<file path="src/rtl/multicycle_control_if.sv">
// Control/status bundle between the multicycle controller (master) and the datapath/memories (slave).
// Carries opcode, flags, memory ready handshakes, control strobes, mux selects and the retire count.
interface multicycle_control_if;
  logic [10:0] opCode;
  logic        zeroCU;
  logic        imemReady;
  logic        dmemReady;
  logic        imemRd;
  logic        irWr;
  logic        pcWr;
  logic        nextPc;
  logic        reg2Loc;
  logic        regWr;
  logic        aluSrc;
  logic [1:0]  seu;
  logic        memRd;
  logic        memWr;
  logic [2:0]  aluOp;
  logic        memToReg;
  logic        illegal;
  logic [15:0] retired;

  modport master (
    input  opCode, zeroCU, imemReady, dmemReady,
    output imemRd, irWr, pcWr, nextPc, reg2Loc, regWr, aluSrc, seu,
           memRd, memWr, aluOp, memToReg, illegal, retired
  );

  modport slave (
    output opCode, zeroCU, imemReady, dmemReady,
    input  imemRd, irWr, pcWr, nextPc, reg2Loc, regWr, aluSrc, seu,
           memRd, memWr, aluOp, memToReg, illegal, retired
  );
endinterface

</file>
<file path="src/rtl/multicycle_control.sv">
// Multicycle LEGv8-subset controller: FETCH/DECODE/EXEC/MEM/WB FSM, 3-5 cycles per instruction.
// Stalls in FETCH/MEM with the request held while imemReady/dmemReady are low; HALT on illegal opcode.
module multicycle_control (
  input  logic                 clk,
  input  logic                 rstN,
  multicycle_control_if.master bus
);

  typedef enum logic [2:0] {FETCH, DECODE, EXEC, MEM, WB, HALT} state_e;
  typedef enum logic [2:0] {C_NONE, C_RTYPE, C_ITYPE, C_LDUR, C_STUR, C_CBZ, C_CBNZ, C_B} cls_e;

  typedef struct packed {
    logic       reg2_loc;
    logic       alu_src;
    logic [1:0] seu;
    logic [2:0] alu_op;
    logic       mem_to_reg;
  } fld_t;

  state_e      state_q, state_d;
  cls_e        cls_q, cls_d;
  logic [2:0]  alu_q, alu_d;
  logic        run_q;
  logic [15:0] retired_q, retired_d;

  cls_e        dec_cls;
  logic [2:0]  dec_alu;
  cls_e        act_cls;
  logic [2:0]  act_alu;
  fld_t        fld;
  logic        imem_rd, ir_wr, pc_wr, next_pc, reg_wr, mem_rd, mem_wr, illegal;
  logic        retire;

  function automatic fld_t fields_of(input cls_e c, input logic [2:0] a);
    fld_t f;
    f = '0;
    case (c)
      C_RTYPE: f.alu_op = a;
      C_ITYPE: begin
        f.alu_src = 1'b1;
        f.alu_op  = a;
      end
      C_LDUR: begin
        f.alu_src    = 1'b1;
        f.seu        = 2'b01;
        f.alu_op     = 3'b010;
        f.mem_to_reg = 1'b1;
      end
      C_STUR: begin
        f.reg2_loc = 1'b1;
        f.alu_src  = 1'b1;
        f.seu      = 2'b01;
        f.alu_op   = 3'b010;
      end
      C_CBZ, C_CBNZ: begin
        f.reg2_loc = 1'b1;
        f.alu_op   = 3'b111;
        f.seu      = 2'b11;
      end
      C_B:     f.seu = 2'b10;
      default: f = '0;
    endcase
    return f;
  endfunction

  // Opcode classifier; only consulted while in DECODE, then latched for the rest of the instruction.
  always_comb begin
    dec_cls = C_NONE;
    dec_alu = 3'b000;
    if (bus.opCode[10:5] == 6'b000101) begin
      dec_cls = C_B;
    end else if (bus.opCode[10:3] == 8'b10110100) begin
      dec_cls = C_CBZ;
    end else if (bus.opCode[10:3] == 8'b10110101) begin
      dec_cls = C_CBNZ;
    end else begin
      case (bus.opCode)
        11'b10001010000: begin dec_cls = C_RTYPE; dec_alu = 3'b000; end
        11'b10001011000: begin dec_cls = C_RTYPE; dec_alu = 3'b010; end
        11'b10101010000: begin dec_cls = C_RTYPE; dec_alu = 3'b001; end
        11'b11001011000: begin dec_cls = C_RTYPE; dec_alu = 3'b110; end
        11'b11111000010: dec_cls = C_LDUR;
        11'b11111000000: dec_cls = C_STUR;
        default: begin
          case (bus.opCode[10:1])
            10'b1001001000: begin dec_cls = C_ITYPE; dec_alu = 3'b000; end
            10'b1001000100: begin dec_cls = C_ITYPE; dec_alu = 3'b010; end
            10'b1011001000: begin dec_cls = C_ITYPE; dec_alu = 3'b001; end
            10'b1101000100: begin dec_cls = C_ITYPE; dec_alu = 3'b110; end
            default:        dec_cls = C_NONE;
          endcase
        end
      endcase
    end
  end

  always_comb begin
    state_d = state_q;
    cls_d   = cls_q;
    alu_d   = alu_q;
    act_cls = C_NONE;
    act_alu = 3'b000;
    imem_rd = 1'b0;
    ir_wr   = 1'b0;
    pc_wr   = 1'b0;
    next_pc = 1'b0;
    reg_wr  = 1'b0;
    mem_rd  = 1'b0;
    mem_wr  = 1'b0;
    illegal = 1'b0;

    case (state_q)
      FETCH: begin
        // run_q keeps the fetch request quiet until the first edge after reset release.
        if (run_q) begin
          imem_rd = 1'b1;
          if (bus.imemReady) begin
            ir_wr   = 1'b1;
            pc_wr   = 1'b1;
            state_d = DECODE;
          end
        end
      end
      DECODE: begin
        act_cls = dec_cls;
        act_alu = dec_alu;
        cls_d   = dec_cls;
        alu_d   = dec_alu;
        state_d = (dec_cls == C_NONE) ? HALT : EXEC;
      end
      EXEC: begin
        act_cls = cls_q;
        act_alu = alu_q;
        case (cls_q)
          C_RTYPE, C_ITYPE: state_d = WB;
          C_LDUR, C_STUR:   state_d = MEM;
          C_B: begin
            pc_wr   = 1'b1;
            next_pc = 1'b1;
            state_d = FETCH;
          end
          C_CBZ: begin
            pc_wr   = bus.zeroCU;
            next_pc = bus.zeroCU;
            state_d = FETCH;
          end
          C_CBNZ: begin
            pc_wr   = ~bus.zeroCU;
            next_pc = ~bus.zeroCU;
            state_d = FETCH;
          end
          default: state_d = HALT;
        endcase
      end
      MEM: begin
        act_cls = cls_q;
        act_alu = alu_q;
        mem_rd  = (cls_q == C_LDUR);
        mem_wr  = (cls_q == C_STUR);
        if (bus.dmemReady) begin
          state_d = (cls_q == C_LDUR) ? WB : FETCH;
        end
      end
      WB: begin
        act_cls = cls_q;
        act_alu = alu_q;
        reg_wr  = 1'b1;
        state_d = FETCH;
      end
      HALT: begin
        illegal = 1'b1;
      end
      default: state_d = FETCH;
    endcase

    fld       = fields_of(act_cls, act_alu);
    retire    = (state_d == FETCH) && (state_q inside {EXEC, MEM, WB});
    retired_d = retired_q + {15'd0, retire};
  end

  always_ff @(posedge clk or negedge rstN) begin
    if (!rstN) begin
      state_q   <= FETCH;
      cls_q     <= C_NONE;
      alu_q     <= 3'b000;
      run_q     <= 1'b0;
      retired_q <= 16'd0;
    end else begin
      state_q   <= state_d;
      cls_q     <= cls_d;
      alu_q     <= alu_d;
      run_q     <= 1'b1;
      retired_q <= retired_d;
    end
  end

  assign bus.imemRd   = imem_rd;
  assign bus.irWr     = ir_wr;
  assign bus.pcWr     = pc_wr;
  assign bus.nextPc   = next_pc;
  assign bus.regWr    = reg_wr;
  assign bus.memRd    = mem_rd;
  assign bus.memWr    = mem_wr;
  assign bus.illegal  = illegal;
  assign bus.reg2Loc  = fld.reg2_loc;
  assign bus.aluSrc   = fld.alu_src;
  assign bus.seu      = fld.seu;
  assign bus.aluOp    = fld.alu_op;
  assign bus.memToReg = fld.mem_to_reg;
  assign bus.retired  = retired_q;

  a_mem_excl: assert property (@(posedge clk) disable iff (!rstN) !(mem_rd && mem_wr));
  a_halt_quiet: assert property (@(posedge clk) disable iff (!rstN)
      (state_q == HALT) |-> !(imem_rd || ir_wr || pc_wr || reg_wr || mem_rd || mem_wr));

endmodule

</file>
<file path="src/flat_wrapper.sv">
// flat-port wrapper written by rule: the top's interface ports become plain ports
module multicycle_control_flat 
  (clk, rstN, bus_opCode, bus_zeroCU, bus_imemReady, bus_dmemReady, bus_imemRd, bus_irWr, bus_pcWr, bus_nextPc, bus_reg2Loc, bus_regWr, bus_aluSrc, bus_seu, bus_memRd, bus_memWr, bus_aluOp, bus_memToReg, bus_illegal, bus_retired);
  multicycle_control_if bus_i ();
  input  logic clk;
  input  logic rstN;
  input wire logic [$bits(bus_i.opCode)-1:0] bus_opCode;
  input wire logic [$bits(bus_i.zeroCU)-1:0] bus_zeroCU;
  input wire logic [$bits(bus_i.imemReady)-1:0] bus_imemReady;
  input wire logic [$bits(bus_i.dmemReady)-1:0] bus_dmemReady;
  output wire logic [$bits(bus_i.imemRd)-1:0] bus_imemRd;
  output wire logic [$bits(bus_i.irWr)-1:0] bus_irWr;
  output wire logic [$bits(bus_i.pcWr)-1:0] bus_pcWr;
  output wire logic [$bits(bus_i.nextPc)-1:0] bus_nextPc;
  output wire logic [$bits(bus_i.reg2Loc)-1:0] bus_reg2Loc;
  output wire logic [$bits(bus_i.regWr)-1:0] bus_regWr;
  output wire logic [$bits(bus_i.aluSrc)-1:0] bus_aluSrc;
  output wire logic [$bits(bus_i.seu)-1:0] bus_seu;
  output wire logic [$bits(bus_i.memRd)-1:0] bus_memRd;
  output wire logic [$bits(bus_i.memWr)-1:0] bus_memWr;
  output wire logic [$bits(bus_i.aluOp)-1:0] bus_aluOp;
  output wire logic [$bits(bus_i.memToReg)-1:0] bus_memToReg;
  output wire logic [$bits(bus_i.illegal)-1:0] bus_illegal;
  output wire logic [$bits(bus_i.retired)-1:0] bus_retired;
  assign bus_i.opCode = bus_opCode;
  assign bus_i.zeroCU = bus_zeroCU;
  assign bus_i.imemReady = bus_imemReady;
  assign bus_i.dmemReady = bus_dmemReady;
  assign bus_imemRd = bus_i.imemRd;
  assign bus_irWr = bus_i.irWr;
  assign bus_pcWr = bus_i.pcWr;
  assign bus_nextPc = bus_i.nextPc;
  assign bus_reg2Loc = bus_i.reg2Loc;
  assign bus_regWr = bus_i.regWr;
  assign bus_aluSrc = bus_i.aluSrc;
  assign bus_seu = bus_i.seu;
  assign bus_memRd = bus_i.memRd;
  assign bus_memWr = bus_i.memWr;
  assign bus_aluOp = bus_i.aluOp;
  assign bus_memToReg = bus_i.memToReg;
  assign bus_illegal = bus_i.illegal;
  assign bus_retired = bus_i.retired;
  multicycle_control u_core (.clk(clk), .rstN(rstN), .bus(bus_i));
endmodule
</file>
<file path="config.mk">
export PLATFORM = ihp-sg13g2
export DESIGN_NAME = multicycle_control_flat
export DESIGN_NICKNAME = d
export VERILOG_FILES = /design/src/rtl/multicycle_control_if.sv /design/src/rtl/multicycle_control.sv /design/src/flat_wrapper.sv
export SDC_FILE = /design/constraint.sdc
export NUM_CORES = 1
export LEC_CHECK = 0
export BUFFER_PORTS_ARGS = -buffer_cell sg13g2_buf_2
export CORE_AREA = 25 25 99 102
export DETAILED_ROUTE_END_ITERATION = 8
export DIE_AREA = 0 0 124 127
export PLACE_DENSITY = 0.88
export SYNTH_ARGS = -nofsm -noshare
export SYNTH_HDL_FRONTEND = slang
export SYNTH_SLANG_ARGS = --single-unit
export TNS_END_PERCENT = 5
</file>
<file path="constraint.sdc">
create_clock -name clk -period 1.85 [get_ports clk]
set_input_delay 0 -clock clk [delete_from_list [all_inputs] [get_ports clk]]
set_output_delay 0 -clock clk [all_outputs]
set_load 0.01 [all_outputs]
</file>
# Yosys cells after proc, flatten, opt, wreduce, memory -nomap -nowiden
# Cells that the tools add are included.
# Widths: inputs -> output; s select.
# word_totals
mem_bits_ro	0
ramBits	0
ff_bits	26
mem_count	0
inputBits	16
out_inout_bits	32
word_cells	92
latchBits	0
# op_classes
addsub	1
div	0
shifts	0
reduce_logical	17
bitwise_logic	1
mul	0
muxes	36
order_cmp	0
n_eq_ne	32
# op_table
operator	count
$eq 11x11->1 const B	6
$eq 10x10->1 const B	4
$pmux 3 s3	4
$mux 3	11
$eq 3x3->1 const B	10
$eq 3x2->1 const B	6
$add 16x1->16	1
$eq 8x8->1 const B	2
$pmux 3 s5	1
$reduce_or 3->1	5
$mux 1	13
$pmux 3 s2	2
$pmux 3 s4	1
$reduce_or 2->1	5
$eq 3x1->1 const B	3
$logic_not 3->1	3
$reduce_or 4->1	2
$eq 6x3->1 const B	1
$pmux 2 s3	1
$pmux 1 s3	1
$reduce_bool 3->1	1
$mux 2	1
$pmux 1 s2	1
$logic_and 1x1->1	1
$not 1->1	1

# Logic depth before layout (Yosys ltp)
# Gate-level depths: netlist (run 1).
# logic_depth
depth_word	13
depth_mapped	8
mapped_depth_nobuf	7

# Least setup slack after synthesis (run 1)
# OpenSTA, ideal clock, no wires.
# synth_path
path_kind	flip-flop to flip-flop
startpoint	reg u_core.state_q[0]
endpoint	reg u_core.retired_q[15] (netlist: u_core.bus.retired[15])
setup_slack_ns	0.666
required_time_ns	1.727
n_path_buf	0
t_arrival_ns	1.061
path_stages_with_launch	7
synth_period_minus_slack_ns	1.184
setup_ns	0.123
cell_sequence	dfrbpq_1 -> inv_1 -> a221oi_1 -> a21o_2 -> and4_1 -> nand4_1 -> xnor2_1
# synth_between
elab_chain_cells	6
elab_cells_between_ends	14
cone_classes	add/sub (1); eq/ne (5); mux (4); reduce/logical (4)
# synth_rtl
element	line_no	source
from (decl)	multicycle_control.sv:20	state_e state_q, state_d;
from (signal assigned)	multicycle_control.sv:189	state_q <= state_d;
$mux 3	multicycle_control.sv:117	if (bus.imemReady) begin
$mux 3	multicycle_control.sv:115	if (run_q) begin
$pmux 3 s5	multicycle_control.sv:112	case (state_q)
$logic_not 3->1	multicycle_control.sv:177	retire = (state_d == FETCH) && (state_q inside {EXEC, MEM, WB});
$logic_and 1x1->1 *	multicycle_control.sv:177	
$add 16x1->16 *	multicycle_control.sv:178	retired_d = retired_q + {15'd0, retire};
named net u_core.retired_d[15]	multicycle_control.sv:24	logic [15:0] retired_q, retired_d;
to (signal assigned)	multicycle_control.sv:193	retired_q <= retired_d;
to (decl)	multicycle_control.sv:24	
# Mark *: on every way through the listed nets, which the timed path passes. The rest lies on a longest branch.
# A chain may end at the register's enable or synchronous reset.

# Final worst setup path (run 1)
# layout_path
startpoint	reg u_core.state_q[0]
endpoint	out bus_aluOp[1]
# layout_between
elab_chain_cells	6
elab_cells_between_ends	17
cone_classes	eq/ne (10); mux (3); reduce/logical (4)
# layout_rtl
element	line_no	source
$eq 3x3->1 or $eq 3x2->1 (tied branches)	multicycle_control.sv:112	
$reduce_or 3->1 (no line)	n/a	
$pmux 3 s2	multicycle_control.sv:112	
$eq 3x1->1, or another cell as far along	multicycle_control.sv:37	case (c)
$reduce_or 2->1 (no line)	n/a	
$pmux 3 s3 *	multicycle_control.sv:37	
to (decl)	flat_wrapper.sv:21	output wire logic [$bits(bus_i.aluOp)-1:0] bus_aluOp;
# Mark *: on every way between the ends. The rest lies on a longest branch, timed or not.

==> key figures, run 1 <==
Run status
  – Status: finished, final reports clean

Worst setup path
  – Worst setup EP type: primary output
  – CP delay by family, top: compound AO/OA/AOI/OAI gates
  – Crit path kind: reg -> out
  – Worst stage delay on the critical path: between 200 and 300 ps
  – CP Buf/Inv Count: 2
  – CP max FO: 8
  – Crit path max-delay cell type: dfrbpq_1
  – Critical Path Start Type: register
  – CP Data Arrival Time: about 1500 ps
  – Critical Path, Cell by Cell: nor2b_1 > nand2_2 > buf_1 > a21o_1 > a21o_2 > a21oi_2 > mux2_1 > buf_2
  – Required time worst endpoint: between 1500 and 2000 ps

Layout
  – Sequential Area: 0.00127 sq mm
  – Ant diodes: 0
  – Layout cell share with drive strength beyond 1: between 20% and 30%
  – Layout area overhead: 18.5%
  – Layout Cell Area excl Fill: 0.00343 sq mm
  – Area occupied by multi-input gates: 0.00155 sq mm
  – Net count, final: between 200 and 300
  – Filler Cells Inserted: around 280
  – Final cell count without fillers: 238

Synth
  – Synthesized cell area: between 0.002 and 0.003 sq mm
  – Synthesized area per cell: 16.1 sq um
  – Post-Syn Nets: 196
  – Top cells by count, synth: dfrbpq_1, nand2_1, xnor2_1
  – Share of the synthesized area in the top cell type: between 40% and 50%
  – #FFs+latches synth: 26
  – Ys Warns: 1
  – Synth area leaders: dfrbpq_1, xnor2_1, nand2_1
  – Synth area leader: dfrbpq_1
  – Post-synthesis sequential area ratio: roughly 44%
  – Post-synthesis mux area share: around 2.5%
  – Distinct cell type count after synthesis: 36
  – Most common cell in the netlist: dfrbpq_1
  – Area fraction in compound gates after synthesis: between 10% and 20%
  – Simple-gate share of the synthesized area: between 30% and 40%
  – Main flop type after synthesis: dfrbpq_1
  – Post-synthesis xor/xnor area fraction: 9.01%
  – Largest family of logic cells by synthesized area: simple AND/OR/NAND/NOR gates
  – Synth Instances: 180

Drt
  – # DRC: 0
  – Antenna-violating nets left: 0
  – Routed len/inst: 24.3 um
  – Via count: 1417
  – Initial drt markers: roughly 90
  – Drt total wl: around 5800 um
  – Pre-Repair DR Iteration Count: 4
  – Via/cell ratio: around 6.0

Timing
  – Relative slew slack: 87.7%
  – Slew Limit Fails: 0
  – Final number of setup-violating endpoints: 0
  – Layout Skew: 4.06 ps
  – Max-fanout violation count: 0
  – Crit share post-route: 82.8%
  – Fin crit period: approximately 1500 ps
  – Worst Max-Slew Pin Slew: a little over 300 ps
  – RSZ-0062 raised after global routing: false
  – Highest clock rate: ~650 MHz
  – Final TNS setup: 0 ps
  – Fin. Hold Viols: 0

Flow run
  – Max-cap viol count: 0

Clock tree
  – CTS tree: built
  – Clock sink total: 26
  – Hold_buf cts: 0
  – Post-CTS setup buffer count: 0
  – H-tree levels: 2
  – CTS Buffer Depth: 2
  – PostCTS Resize Cnt: 0
  – Clk Latency, worst-skew pair: ~190 ps
  – Number of buffers created by CTS: 5
  – Clock Tree Root: buf_4
  – CTS clk-pin slew, worst paths: 50 ps

Global routing
  – Initial antenna violation count: 0
  – Total Routing Usage GR: 5.05%
  – Total gr overflow: 0
  – First-pass GRT wire length: 9020 um
  – Largest net degree at the start of global routing: 9
  – Vias in the first global route: roughly 1400

Placement
  – Port Buffer Count: 47
  – Placed cells: ~230
  – Post-Place Cell Area: around 0.0034 sq mm
  – Final GP Congestion: 0.520
  – DP Wirelength: 4810 um

Power
  – Leak pwr: about 130 nW
  – Pwr per Cell Area: 450 mW/mm^2
  – Peak supply drop: around 2.4 mV

Floorplan
  – Die Ht: approximately 130 um
  – Initial Util: roughly 55%
  – DIE AREA: between 0.015 and 0.02 sq mm
  – Tap cells: 0
  – Die X-Extent: roughly 120 um
  – CORE AREA: approximately 0.0053 sq mm
  – IO Pins: 48
  – Cell Rows: 19

Hold path
  – Hold Crit Class: in -> async
[area by class of cell]
cell class                 count  share of cell area, %
inverter                       9                   1.43
clock inverter                 2                  0.317
clock buffer                   5                   2.11
timing repair buffer          53                   13.7
sequential                    26                   37.1
multi-input combinational    142                   45.2
tie                            1                  0.211
[worst register-to-register path: stages, from the launching register on]
cell	delay [ps]
dfrbpq_1	220
buf_1	140
inv_1	60
a221oi_1	140
a21o_2	180
nand2_1	90
nor2_1	160
nand3_1	140
xnor2_1	120
[cell families (layout without fill, tap and decap cells)]
kind of cell / count (synthesis) / in the layout
and+or+nand+nor: 89 / 89
AOI/OAI and AO/OA: 31 / 31
buffers and inverters: 11 / 69
DFF: 26 / 26
xor gates and xnor gates: 18 / 18
muxes: 4 / 4
other: 1 / 1
[cells in the final DEF, fill, tap and decap left out, types with 5 or more instances in the layout]
master	count
buf_4	5
nand2b_1	7
nor2_1	7
nor3_1	5
nand2_1	15
a21oi_1	8
buf_2	47
nor2b_1	9
nor4_1	6
inv_1	11
buf_1	6
xnor2_1	13
nand3_1	8
o21ai_1	12
and2_1	6
xor2_1	5
dfrbpq_1	26
[power by group]
part	internal (W)	switching [W]
clock network	0.000103	0.000111
logic	0.000161	0.000210
registers	0.000886	0.0000736
total	0.00115	0.000395
[path summary, 6_finish.rpt]
check | slack (ps) | endpoint | from | depth (start not counted)
setup / recovery | 320 | bus_aluOp[1] | u_core.state_q[0] | 8
hold / removal | 20 | u_core.bus.retired[4] | rstN | 1
setup reg to reg | 480 | u_core.bus.retired[6] | u_core.cls_q[2] | 8
hold reg to reg | 280 | u_core.bus.retired[15] | u_core.bus.retired[15] | 1
max in group asynchronous | 1410 | u_core.state_q[0] | rstN | 3
min in group clk | 40 | u_core.state_q[0] | bus_imemReady | 3
[metrics by stage]
step | total power, W | setup WS (ps) | utilization, % | hold slack (ps)
6_report | 0.00154 | 319 | 65.1 | 23.2
5_1_grt | 0.00163 | 203 | 65.1 | 19.0
4_1_cts | 0.00156 | 327 | 65.1 | 22.2
3_5_place_dp | 0.00134 | 491 | 63.5 | 222
3_3_place_gp | 0.00133 | 513 | 63.5 | 219
2_1_floorplan | 0.00118 | 666 | - | 88.9
[metal layers]
metal   vias to the layer above  routed length (um)  global-route usage [%]
Metal1                      773                   -                       -
Metal2                      622                3290                    13.9
Metal3                       22                2410                    7.20
Metal4                        0                  88                       0
Metal5                        -                   0                       0
[sequential cells by signal, summed over array words and instances (netlist names)]
register,count
u_core.bus.retired,16
u_core.alu_q,3
u_core.run_q,1
u_core.state_q,3
u_core.cls_q,3
No activity file was read; power rests on OpenSTA's default activity.
==> run 2: changes to the inputs <==
--- a/config.mk
+++ b/config.mk
@@ -5,11 +5,12 @@
 export SDC_FILE = /design/constraint.sdc
 export NUM_CORES = 1
 export LEC_CHECK = 0
+export ABC_AREA = 1
 export BUFFER_PORTS_ARGS = -buffer_cell sg13g2_buf_2
-export CORE_AREA = 25 25 99 102
+export CORE_AREA = 25 25 107 110
 export DETAILED_ROUTE_END_ITERATION = 8
-export DIE_AREA = 0 0 124 127
-export PLACE_DENSITY = 0.88
+export DIE_AREA = 0 0 132 135
+export PLACE_DENSITY = 0.82
 export SYNTH_ARGS = -nofsm -noshare
 export SYNTH_HDL_FRONTEND = slang
 export SYNTH_SLANG_ARGS = --single-unit
==> constraint.sdc (replaced) <==
create_clock -name clk -period 1.4 [get_ports clk]
set_input_delay 0 -clock clk [delete_from_list [all_inputs] [get_ports clk]]
set_output_delay 0 -clock clk [all_outputs]
set_load 0.01 [all_outputs]
==> key figures, run 2 <==
Placement
  – Final GP Congestion: 0.509 (was 0.520)
  – DP Wirelength: 6080 um (was 4810 um)
  – Port Buffer Count: 47 (unchanged)

Synth
  – Post-synthesis sequential area ratio: 40.0% (was 43.9%)
  – Synth area leaders: dfrbpq_1, nand2_1, nor2_1 (was dfrbpq_1, xnor2_1, nand2_1)
  – Synthesized area per cell: 12.7 sq um (was 16.1 sq um)
  – Most common cell in the netlist: nand2_1 (was dfrbpq_1)
  – #FFs+latches synth: 26 (unchanged)
  – Synth area leader: dfrbpq_1 (unchanged)
  – Post-Syn Nets: 267 (was 196)
  – Ys Warns: 1 (unchanged)
  – Synthesized cell area: 0.00318 sq mm (was 0.00290 sq mm)
  – Synth Instances: 251 (was 180)
  – Top cells by count, synth: nand2_1, nor2_1, inv_1 (was dfrbpq_1, nand2_1, xnor2_1)
  – Share of the synthesized area in the top cell type: 40.0% (was 43.9%)
  – Main flop type after synthesis: dfrbpq_1 (unchanged)
  – Distinct cell type count after synthesis: 26 (was 36)

Worst setup path
  – Worst setup EP type: register (was primary output)
  – Critical Path Start Type: register (unchanged)
  – Critical path launch point: u_core.state_q[1] (was u_core.state_q[0])
  – CP max FO: 4 (was 8)
  – Crit path kind: reg -> reg (was reg -> out)
  – Reg2reg start: u_core.state_q[1] (was u_core.cls_q[2])
  – R2r setup slk: -650 ps (was 480 ps)
  – CP Data Arrival Time: 2130 ps (was 1530 ps)
  – Required time worst endpoint: 1480 ps (was 1850 ps)

Floorplan
  – IO Pins: 48 (unchanged)
  – Die X-Extent: 132 um (was 124 um)
  – Initial Util: 47.2% (was 55.0%)
  – CORE AREA: 0.00675 sq mm (was 0.00527 sq mm)
  – Die Ht: 135 um (was 127 um)
  – DIE AREA: 0.0178 sq mm (was 0.0157 sq mm)
  – Cell Rows: 22 (was 19)
  – Tap cells: 0 (unchanged)

Hold path
  – Hold Crit Class: in -> async (unchanged)

Clock tree
  – H-tree levels: 2 (unchanged)
  – Clk Latency, worst-skew pair: 190 ps (about the same)
  – Hold_buf cts: 0 (unchanged)
  – CTS clk-pin slew, worst paths: 50 ps (about the same)
  – CTS Buffer Depth: 2 (unchanged)
  – Clock sink total: 26 (unchanged)
  – Number of buffers created by CTS: 5 (unchanged)
  – CTS tree: built (unchanged)
  – Clock Tree Root: buf_4 (unchanged)

Timing
  – Final number of setup-violating endpoints: 19 (was 0)
  – RSZ-0062 raised after global routing: true (was false)
  – Final setup slack of the worst path: -650 ps (was 319 ps)
  – Layout Skew: 3.30 ps (was 4.06 ps)
  – Max-fanout violation count: 0 (unchanged)
  – Fin. Hold Viols: 0 (unchanged)
  – Slew Limit Fails: 0 (unchanged)
  – Crit share post-route: 146%
  – Worst Max-Slew Pin Slew: 208 ps (was 309 ps)
  – Relative slew slack: 91.7% (was 87.7%)
  – Highest clock rate: around 490 MHz
  – Fin crit period: around 2000 ps

Drt
  – Initial drt markers: 113 (was 88)
  – Via count: 1897 (was 1417)
  – Drt total wl: 7380 um (was 5790 um)
  – Routed len/inst: 19.8 um (was 24.3 um)
  – Pre-Repair DR Iteration Count: 4 (unchanged)
  – Metal4 wire length: 200 um (was 88 um)
  – DRT Metal2 WL: 4510 um (was 3290 um)
  – Via/cell ratio: 5.09 (was 5.95)
  – # DRC: 0 (unchanged)
  – Antenna-violating nets left: 0 (unchanged)
  – Routed wl Metal3: 2670 um (was 2410 um)

Run status
  – Status: finished with violations (was finished, final reports clean)
  – Violated checks: negative setup slack

Layout
  – Commonest non-fill, non-tap cell in the layout: buf_1 (was buf_2)
  – Net count, final: 389 (was 254)
  – Layout cell share with drive strength beyond 1: 28.4% (was 26.5%)
  – Layout area overhead: 34.8% (was 18.5%)
  – Post-layout util: 63.6% (was 65.1%)
  – Ant diodes: 0 (unchanged)
  – Most frequent cells in the layout: buf_1, buf_2, nand2_1, inv_1, nor2_1 (was buf_2, dfrbpq_1, nand2_1, xnor2_1, o21ai_1)
  – Max reg flops: 16 (unchanged)

Power
  – Leak pwr: 173 nW (was 131 nW)
  – Total power draw: 0.00143 W (was 0.00154 W)
  – Pwr per Cell Area: 333 mW/mm^2 (was 450 mW/mm^2)
  – Peak supply drop: 3.52 mV (was 2.37 mV)

Global routing
  – Vias in the first global route: 1851 (was 1433)
  – Largest net degree at the start of global routing: 8 (was 9)
  – First-pass GRT wire length: 11200 um (was 9020 um)
  – Total gr overflow: 0 (unchanged)
  – Initial antenna violation count: 0 (unchanged)
  – Total Routing Usage GR: 5.50% (was 5.05%)

Flow run
  – Max-cap viol count: 0 (unchanged)
## run 2: cell types whose count changed in the layout (fill, tap and decap cells not counted), sizes merged, moves of 6 or more
cell	change
and2	-6
nand2b	-6
nand2	+38
nor2	+45
xnor2	-8
buf	+63
inv	+32
nor4	-7
## run 2: where the power goes
| group | switching (W) | total [W] | internal (W) |
|---|---|---|---|
| sequential | 0.00000638 | 0.00101 | 0.00101 |
| clock | 0.000151 | 0.000287 | 0.000136 |
| combinational | 0.0000784 | 0.000131 | 0.0000530 |
## run 2: what timing repair did
action / CTS / global route
pin swaps: 5 / 11
resized for setup: 8 / 19
setup buffers: 2 / 3
hold endpoints to repair: 0 / 0
setup endpoints to repair: 21 / 24
## run 2: critical path: stages, from the launching register on
cell and delay (ps):
dfrbpq_2 210, buf_2 80, nor2_2 30, and3_1 80
a221oi_1 180, nand3_1 160, nor2_1 80, nand4_1 160
nor3_2 130, nand4_1 160, nor3_2 140, nand4_1 110
buf_2 120, nor3_2 140, nand3_1 120, nand2_1 40
## run 2: cells by family (layout without fill, tap and decap cells)
kind of cell           count (synthesis)  after routing  synth area share, %
other                                  1              1                0.228
AND/OR/NAND/NOR                      143            143                 38.3
buffers and inverters                 42            164                 7.92
XOR/XNOR                              10             10                 4.56
AO/OA/AOI/OAI                         28             28                 8.43
multiplexers                           1              1                0.570
flip-flops                            26             26                 40.0
## run 2: final cells by class
class                      count  area [sq um]
inverter                      41           249
fill                         382          2450
clock buffer                   5          72.6
clock inverter                 2          10.9
timing repair buffer         116           960
sequential                    26          1280
multi-input combinational    182          1710
tie                            1          7.26
## run 2: through the flow
step                      hold WS [ps]  setup WS [ps]  setup TNS (ps)  cells  cell area (sq um)
after floorplan                   79.8           -646           -3970    251               3190
after global placement             220           -466           -3490    361               4080
after detailed placement           230           -645           -4970    361               4080
after CTS                         30.0           -600           -5450    370               4210
after global routing              20.5           -840           -9410    373               4290
final                             34.7           -650           -6030    373               4290
## run 2: worst paths after layout
path	end	cells after the start
worst max-delay path	u_core.bus.retired[15]	15
worst min-delay path	u_core.bus.retired[11]	1
worst max register to register	u_core.bus.retired[15]	15
worst min register to register	u_core.bus.retired[7]	1
max in group asynchronous	u_core.cls_q[0]	3
min in group clk	u_core.state_q[2]	5
## run 2: routing by layer
layer | up-vias | GRT usage (%) | part of all wire, %
Metal3 | 45 | 7.21 | 36
Metal1 | 1047 | - | -
Metal2 | 805 | 15.7 | 61
Metal5 | - | 0 | 0
Metal4 | 0 | 0.265 | 2.7
